$ cat src/rtl/seg_pkg.sv
// Shared definitions for the 7-segment display controller.
// Mode encodings, blank entry value and hex segment table.
package seg_pkg;

    typedef enum logic [1:0] {
        MODE_STATIC = 2'b00,
        MODE_SCROLL = 2'b01,
        MODE_BLINK  = 2'b10
    } mode_e;

    localparam int unsigned NDIG = 8;

    localparam logic [4:0] BLANK = 5'h10;

    // Index 0 sits in the low byte; bit7=a .. bit1=g, bit0=dp.
    localparam logic [15:0][7:0] HEX_TAB = {
        8'h8E, 8'h9E, 8'h7A, 8'h9C,
        8'h3E, 8'hEE, 8'hF6, 8'hFE,
        8'hE0, 8'hBE, 8'hB6, 8'h66,
        8'hF2, 8'hDA, 8'h60, 8'hFC
    };

    function automatic logic [7:0] hex_pat(
        input logic [3:0] d
    );
        return HEX_TAB[d];
    endfunction

endpackage

$ cat src/rtl/seg_hex_dec.sv
// Buffer entry to active-high segment pattern.
// Bit 4 of the entry blanks the digit entirely.
module seg_hex_dec
    import seg_pkg::*;
(
    input  logic [4:0] entry_i,
    output logic [7:0] pat_o
);

    // Blank wins over the hex value; dp is added by the caller.
    always_comb begin
        pat_o = 8'h00;
        if (!entry_i[4]) begin
            pat_o = hex_pat(entry_i[3:0]);
        end
    end

endmodule

$ cat src/rtl/seg_disp_ctrl.sv
// Eight-digit 7-segment controller: shared digit buffer,
// round-robin write arbiter, prescaled scroll/blink.
module seg_disp_ctrl
    import seg_pkg::*;
#(
    parameter logic [31:0] CLK_NUM = 32'd5000000
) (
    input  logic       clk,
    input  logic       rst,
    input  logic       req0_valid,
    output logic       req0_ready,
    input  logic [2:0] req0_idx,
    input  logic [4:0] req0_data,
    input  logic       req1_valid,
    output logic       req1_ready,
    input  logic [2:0] req1_idx,
    input  logic [4:0] req1_data,
    input  logic [1:0] mode,
    input  logic [7:0] dp,
    output logic [7:0] o_seg0,
    output logic [7:0] o_seg1,
    output logic [7:0] o_seg2,
    output logic [7:0] o_seg3,
    output logic [7:0] o_seg4,
    output logic [7:0] o_seg5,
    output logic [7:0] o_seg6,
    output logic [7:0] o_seg7
);

    logic [7:0][4:0] buf_q, buf_d;
    logic [31:0]     count_q, count_d;
    logic [2:0]      offset_q, offset_d;
    logic            phase_q, phase_d;
    logic            rr_q, rr_d;
    logic [7:0][7:0] seg_q, seg_d;

    logic            grant0, grant1;
    logic            tick;
    logic [7:0][2:0] eidx;
    logic [7:0][7:0] pat;

    // Grant: a lone requester wins; on contention the pointer decides.
    always_comb begin
        req0_ready = req0_valid & (~req1_valid | ~rr_q);
        req1_ready = req1_valid & (~req0_valid | rr_q);
        grant0     = req0_valid & req0_ready;
        grant1     = req1_valid & req1_ready;
    end

    // Buffer write, prescaler, scroll offset, blink phase, rr pointer.
    always_comb begin
        buf_d    = buf_q;
        count_d  = count_q + 32'd1;
        offset_d = offset_q;
        phase_d  = 1'b0;
        rr_d     = rr_q;
        tick     = (count_q == CLK_NUM);
        if (grant0) begin
            buf_d[req0_idx] = req0_data;
            rr_d            = 1'b1;
        end else if (grant1) begin
            buf_d[req1_idx] = req1_data;
            rr_d            = 1'b0;
        end
        if (tick) begin
            count_d = 32'd0;
        end
        if (mode == MODE_SCROLL && tick) begin
            offset_d = offset_q + 3'd1;
        end
        if (mode == MODE_BLINK) begin
            phase_d = tick ? ~phase_q : phase_q;
        end
    end

    // Position N looks at entry (offset+N) mod 8.
    always_comb begin
        for (int n = 0; n < NDIG; n++) begin
            eidx[n] = offset_q + 3'(n);
        end
    end

    for (genvar g = 0; g < NDIG; g++) begin : g_dec
        seg_hex_dec u_dec (
            .entry_i (buf_q[eidx[g]]),
            .pat_o   (pat[g])
        );
    end

    // Add dp, invert for active-low drive, blank during blink-off.
    always_comb begin
        for (int n = 0; n < NDIG; n++) begin
            seg_d[n] = ~(pat[n] | {7'b0, dp[n]});
            if (phase_q) begin
                seg_d[n] = 8'hFF;
            end
        end
    end

    // State registers with synchronous reset.
    always_ff @(posedge clk) begin
        if (rst) begin
            buf_q    <= {NDIG{BLANK}};
            count_q  <= 32'd0;
            offset_q <= 3'd0;
            phase_q  <= 1'b0;
            rr_q     <= 1'b0;
            seg_q    <= '1;
        end else begin
            buf_q    <= buf_d;
            count_q  <= count_d;
            offset_q <= offset_d;
            phase_q  <= phase_d;
            rr_q     <= rr_d;
            seg_q    <= seg_d;
        end
    end

    assign o_seg0 = seg_q[0];
    assign o_seg1 = seg_q[1];
    assign o_seg2 = seg_q[2];
    assign o_seg3 = seg_q[3];
    assign o_seg4 = seg_q[4];
    assign o_seg5 = seg_q[5];
    assign o_seg6 = seg_q[6];
    assign o_seg7 = seg_q[7];

endmodule

$ cat config.mk
export PLATFORM = asap7
export DESIGN_NAME = seg_disp_ctrl
export DESIGN_NICKNAME = d
export VERILOG_FILES = /design/src/rtl/seg_pkg.sv /design/src/rtl/seg_hex_dec.sv /design/src/rtl/seg_disp_ctrl.sv
export SDC_FILE = /design/constraint.sdc
export NUM_CORES = 1
export LEC_CHECK = 0
export BUFFER_PORTS_ARGS = -buffer_cell BUFx2_ASAP7_75t_R
export CORE_UTILIZATION = 50
export CORNER = BC
export CTS_CLUSTER_DIAMETER = 20
export DETAILED_ROUTE_END_ITERATION = 10
export PLACE_DENSITY = 0.81
export RECOVER_POWER = 25
export SYNTH_ARGS = -nofsm -noshare
export SYNTH_HDL_FRONTEND = slang
export SYNTH_SLANG_ARGS = --single-unit
export TNS_END_PERCENT = 50
$ cat constraint.sdc
# times in ps, capacitances in fF
create_clock -name clk -period 320 [get_ports clk]
set_clock_uncertainty 15 [all_clocks]
set_input_delay 64 -clock clk [delete_from_list [all_inputs] [get_ports clk]]
set_output_delay 64 -clock clk [all_outputs]
set_load 1 [all_outputs]
==> results.json, run 1 <==
{
  "hold_path_class": "input port to flop",
  "power_frac_clock_pct": 43.3,
  "grtUsageTotal_pct": 9.93,
  "crit_fanout": 14,
  "gp_congestion": 0.613,
  "crit_arrival_ps": 333,
  "antenna_cells": 0,
  "cts_buffer_depth": 2,
  "cp_num_cells": 8,
  "yosysTopAreaCell": "DFFHQNx1",
  "synth_warnings": 1,
  "clockRootBuffer": "BUFx4",
  "io_buffers": 95,
  "ys_top_cells_by_count": "141 x DFFHQNx1, 134 x NAND2x1, 117 x INVx1",
  "slowest_delay_ps": 60,
  "cts_tree": "built",
  "path_delay_family": "compound AO/OA/AOI/OAI gates",
  "ys_types": 42,
  "htree_levels": 4,
  "maxSlewViolCount": 0,
  "switchingPower_w": 0.000481,
  "final_area_um2": 155,
  "routed_wl_mm": 2.96,
  "status": "finished, final reports clean",
  "ctsResizeCount": 0,
  "die_area_um2": 348,
  "p_seq_share_pct": 41.9,
  "clock.fmax_ghz": 3.46,
  "powerDensity_nw_per_um2": 11000,
  "cts_sinks": 141,
  "crit_slowest_cell": "DFFHQNx2",
  "grt_pass1_wl_mm": 4.56,
  "async_flop_share_pct": 0,
  "crit_type": "flop to flop",
  "synth_fp_nets": 1151,
  "startpoint": "offset_q[1]",
  "wl_per_cell_um": 2.18,
  "finalSetupViolCount": 0,
  "required_ps": 364,
  "dr.pass1.iters": 4,
  "synthCells": 1121,
  "r2r_cells": 8,
  "drv_cap": 0,
  "power.leakage_nw": 107,
  "clk_latency_ps": 64,
  "ys_ff_latch": 141,
  "reg2reg_setup_slack_ps": 31,
  "slew_headroom_pct": 63.7,
  "cp.buffers_inverters": 2,
  "cts_buffers": 17,
  "synth-seq-area-share_pct": 29.6,
  "dpl.hpwl_mm": 2.21,
  "drc": 0,
  "intPower_w": 0.00123,
  "synth_area_leaders": "DFFHQNx1 30%, NAND2x1 8.4%, AO221x1 8.4%",
  "ir_drop_mv": 5.06,
  "vias": 11100,
  "cp-endpoint": "o_seg1[7]",
  "synth_most_common_cell": "DFFHQNx1",
  "drive_above_1_share_pct": 34.2,
  "fin_crit_sh_pct": 90.3,
  "critPathCaptureType": "flop",
  "syn_avg_cell_area_um2": 0.124,
  "grt_max_degree": 41,
  "core-area_um2": 274,
  "grt_setup_unrepaired": "no",
  "nNetsFinal": 1253,
  "cts.clk_slew.worst_paths_ps": 14,
  "gr-total-overflow": 0,
  "syn2layout_area_growth_pct": 11.5,
  "rows": 61,
  "start_util_pct": 50.7,
  "die_w_um": 18.7,
  "via_per_inst": 8.15,
  "dr.first_iter.drc_count": 466,
  "hold_viol": 0,
  "yosysTopAreaCellShare_pct": 29.6,
  "cp-start-kind": "flop",
  "reg2reg_from": "offset_q[1]",
  "period_minus_slack_ps": 289,
  "switching_share_pct": 28.2,
  "worst_pin_slew_ps": 116,
  "path_cells": "BUFx6f -> BUFx3 -> NAND2x1 -> OA211x2 -> OR3x1 -> OA211x2 -> OR3x1 -> AO211x2",
  "fin_util_pct": 56.5,
  "synth_ff_type": "DFFHQNx1",
  "postPlaceCellArea_um2": 147,
  "syn_area_um2": 139,
  "die_y_um": 18.7,
  "ant_nets": 0,
  "ios": 96,
  "final.setup.tns_ps": 0,
  "grt_pass1_vias": 9607,
  "r2r-end": "o_seg1[7]",
  "combinationalPowerShare_pct": 14.9
}
[power groups by stage]
stage / combinational [W] / clock (W) / sequential, W
after global placement: 0.000244 / 0 / 0.000737
after global routing: 0.000265 / 0.000770 / 0.000715
after CTS: 0.000252 / 0.000743 / 0.000715
final: 0.000254 / 0.000739 / 0.000715
after floorplan: 0.000202 / 0 / 0.000733
after detailed placement: 0.000247 / 0 / 0.000737
[per-stage QoR]
stage               worst slack (ps)  hold slack, ps  cells  power, W
CTS                             32.5          0.0335   1355   0.00171
global route                    26.2           0.391   1358   0.00175
detailed placement              27.0            32.2   1308  0.000984
finish                          30.9            3.04   1358   0.00171
floorplan                       38.5            30.3   1121  0.000934
global placement                29.8            31.7   1308  0.000981
[cells by family (layout without fill, tap and decap cells)]
family,Yosys count,in the layout,share of synthesized area [%]
buffers and inverters,162,277,6.44
XOR/XNOR,15,15,1.73
AND/OR/NAND/NOR,498,498,33.1
AO/OA/AOI/OAI,297,297,28.3
adder cells (fa/ha/maj),8,8,0.756
flip-flops,141,141,29.6
[cell type report]
type,instances,area (µm²)
sequential,141,41.1
tap,122,3.56
timing repair buffer,128,9.77
clock inverter,12,2.23
fill,1414,119
inverter,117,5.12
clock buffer,20,4.27
multi-input combinational,818,88.8
[per-layer routing]
layer  vias up  wire [µm]  part of all wire (%)  global-route usage (%)
M7           -          0                     0                       0
M6           0          0                     0                       0
M5           0         75                   2.5                    2.17
M4          93        338                    11                    2.83
M3         784       1460                    49                    20.2
M2        5812       1080                    37                    23.2
M1        4378          -                     -                       -
[worst min-delay path by stage]
| stage | start | end | slack, ps | cells after the start |
|---|---|---|---|---|
| detailed placement | count_q[7] | count_q[7] | 32 | 2 |
| global placement | count_q[19] | count_q[19] | 32 | 2 |
| global route | rst | rr_q | 0.4 | 2 |
| floorplan | count_q[7] | count_q[7] | 30 | 2 |
| CTS | dp[7] | o_seg7[0] | 0.03 | 3 |
| finish | rst | rr_q | 3 | 2 |
[registers in the layout, indices dropped and copies added, names as in the netlist]
name / flops
buf_q: 40
count_q: 32
o_seg0: 8
o_seg1: 8
o_seg2: 8
o_seg3: 8
o_seg4: 8
o_seg5: 8
o_seg6: 8
o_seg7: 8
offset_q: 3
phase_q: 1
rr_q: 1
[worst reg2reg max path: cells and delay by family (launching register included)]
family                 cells  stage delay (ps)
flip-flops                 1               60
AND/OR/NAND/NOR            3               70
AO/OA/AOI/OAI              3               87
buffers and inverters      2               53
[cell usage in the layout, fill, tap and decap left out, types with 3 or more instances in the layout]
cell type,count
DFFHQNx1,140
NAND2x1,134
INVx1,117
BUFx2,114
OA211x2,94
AND3x1,93
OR3x1,87
AO221x1,80
AND2x2,74
AND4x1,31
AO21x1,31
OR2x2,23
OAI21x1,18
BUFx10,16
AOI22x1,15
NOR3x1,14
OA21x2,12
AO211x2,10
BUFx3,10
AOI221x1,9
AOI211x1,9
AO22x1,9
OR5x1,8
MAJx2,8
XOR2x2,8
OR4x1,8
NOR2x1,7
XNOR2x2,7
OR3x4,5
AO33x2,4
OR3x2,4
OR4x2,4
INVx6,4
BUFx6f,4
AO32x1,3
[repair_timing]
item	4_1_cts	5_1_grt
hold buffers	15	3
hold endpoints to repair	9	3
setup buffers	0	0
(Power assumes the default switching activity.)
==> run 2: changes to the inputs <==
--- a/config.mk
+++ b/config.mk
@@ -6,11 +6,14 @@
 export NUM_CORES = 1
 export LEC_CHECK = 0
 export BUFFER_PORTS_ARGS = -buffer_cell BUFx2_ASAP7_75t_R
-export CORE_UTILIZATION = 50
+export CELL_PAD_IN_SITES_DETAIL_PLACEMENT = 1
+export CELL_PAD_IN_SITES_GLOBAL_PLACEMENT = 2
+export CORE_MARGIN = 1
+export CORE_UTILIZATION = 40
 export CORNER = BC
 export CTS_CLUSTER_DIAMETER = 20
 export DETAILED_ROUTE_END_ITERATION = 10
-export PLACE_DENSITY = 0.81
+export PLACE_DENSITY = 0.93
 export RECOVER_POWER = 25
 export SYNTH_ARGS = -nofsm -noshare
 export SYNTH_HDL_FRONTEND = slang
==> run 2 against run 1 <==
- total power increased by 3.8%
- routed wire length increased by 11%
- non-clock buffer count is 3 lower
- die area rose by 22%
- first-iteration DRC count shrank 23%
- highest routed layer unchanged
==> results.json, run 2 (synthesized netlist as in run 1, its figures left out) <==
{
  "status": "finished, final reports clean",
  "antenna_cells": 0,
  "final_common_cell": "DFFHQNx1",
  "r2r_cells": 6,
  "grt_pass1_wl_mm": 5.14,
  "register_area_um2": 41.1,
  "clockRootBuffer": "BUFx4",
  "reg2reg_setup_slack_ps": 26,
  "largest-register": "buf_q",
  "cp-start-kind": "flop",
  "fin_util_pct": 45.7,
  "crit_fanout": 10,
  "cts_tree": "built",
  "slew_headroom_pct": 65.9,
  "via_per_inst": 8.03,
  "cpMostUsedCell": "OR4x2",
  "cts_buffer_depth": 2,
  "die_w_um": 20.6,
  "ctsResizeCount": 0,
  "maxSlewViolCount": 0,
  "final.setup.tns_ps": 0,
  "dr.pass1.iters": 4,
  "crit_type": "flop to flop",
  "slowest_delay_ps": 48,
  "hold_path_class": "input port to flop",
  "min_path_cells": 2,
  "dr.first_iter.drc_count": 360,
  "worst_pin_slew_ps": 109,
  "grt_max_degree": 43,
  "finalSetupViolCount": 0,
  "grt_setup_unrepaired": "no",
  "cts.clk_slew.worst_paths_ps": 12,
  "powerDensity_nw_per_um2": 11400,
  "die_y_um": 20.6,
  "reg2reg_from": "count_q[1]",
  "drive_above_1_share_pct": 34.1,
  "path_delay_family": "simple AND/OR/NAND/NOR gates",
  "path_cells": "OR5x2 -> OR4x2 -> OR4x1 -> OR4x2 -> XOR2x2 -> AND2x4",
  "ios": 96,
  "die_area_um2": 426,
  "wl_m2_mm": 1.36,
  "io_buffers": 95,
  "ir_drop_mv": 4.22,
  "grtUsageTotal_pct": 9.25,
  "cts_buffers": 17,
  "nNetsFinal": 1250,
  "wl_m3_mm": 1.64,
  "startpoint": "count_q[1]",
  "routed_wl_mm": 3.28,
  "grt_pass1_vias": 10200,
  "gp_congestion": 0.573,
  "power.leakage_nw": 108,
  "htree_levels": 4,
  "start_util_pct": 40.7,
  "dr_wl_m4_um": 227,
  "crit_arrival_ps": 334,
  "crit_slowest_cell": "DFFHQNx1",
  "wl_per_cell_um": 2.40,
  "required_ps": 360,
  "period_minus_slack_ps": 294,
  "hold_viol": 0,
  "clock.fmax_ghz": 3.40,
  "syn2layout_area_growth_pct": 12.2,
  "drc": 0,
  "vias": 11000,
  "cts_sinks": 141,
  "cp.buffers_inverters": 0,
  "cp_num_cells": 6,
  "core-area_um2": 341,
  "drv_cap": 0,
  "fillCellCount": 2246,
  "multi_input_area_um2": 88.8,
  "rows": 68,
  "critPathCaptureType": "flop",
  "dpl.hpwl_mm": 2.50,
  "clk_latency_ps": 66,
  "mostFrequentLayoutCells": "140 x DFFHQNx1, 134 x NAND2x1, 117 x INVx1",
  "largest_reg_flops": 40,
  "gr-total-overflow": 0,
  "top_regs": "buf_q: 40 flops, count_q: 32 flops",
  "fin_crit_sh_pct": 91.8,
  "holdCritStartpoint": "rst",
  "ant_nets": 0
}
run 2: changes by cell type in the layout (fill, tap and decap cells not counted), sizes merged:
cell and delta:
INV -3
run 2: where the power goes:
part           internal [W]  switching, W
combinational      0.000120      0.000137
clock              0.000493      0.000309
sequential         0.000695     0.0000206
total               0.00131      0.000466
run 2: path summary, 6_finish.rpt:
kind / to
hold / removal: rr_q
setup / recovery: count_q[28]
hold reg to reg: count_q[4]
setup reg to reg: count_q[28]
run 2: final cells by class:
| class | count | area share, % |
|---|---|---|
| multi-input cells | 818 | 57.0 |
| flip-flops and latches | 141 | 26.4 |
| repair buffers | 125 | 6.22 |
| clock buffers | 23 | 3.38 |
| inverters | 117 | 3.29 |
| well taps | 136 | 2.55 |
| clock inverters | 9 | 1.14 |
run 2: through the flow:
stage | instance area, µm² | setup WS [ps] | total power, W | hold slack (ps) | std cells
2_1_floorplan | 139 | 38.5 | 0.000934 | 30.3 | 1121
5_1_grt | 156 | 18.0 | 0.00182 | 0.818 | 1369
4_1_cts | 156 | 23.7 | 0.00178 | 0.926 | 1369
6_report | 156 | 26.2 | 0.00177 | 4.68 | 1369
3_5_place_dp | 147 | 26.6 | 0.000988 | 32.5 | 1319
3_3_place_gp | 147 | 28.3 | 0.000985 | 32.0 | 1319
run 2: layer usage:
metal  part of all wire, %  GRT usage (%)  vias to the layer above
M1                       -              -                     4372
M6                       0              0                        0
M2                      41           21.5                     5998
M3                      50           19.1                      546
M7                       0              0                        -
M5                     1.9           2.10                        0
M4                     6.9           2.02                       75
run 2: what timing repair did:
action / in CTS / in global routing
setup buffers: 0 / 0
hold buffers: 18 / 0
hold endpoints to repair: 9 / 0
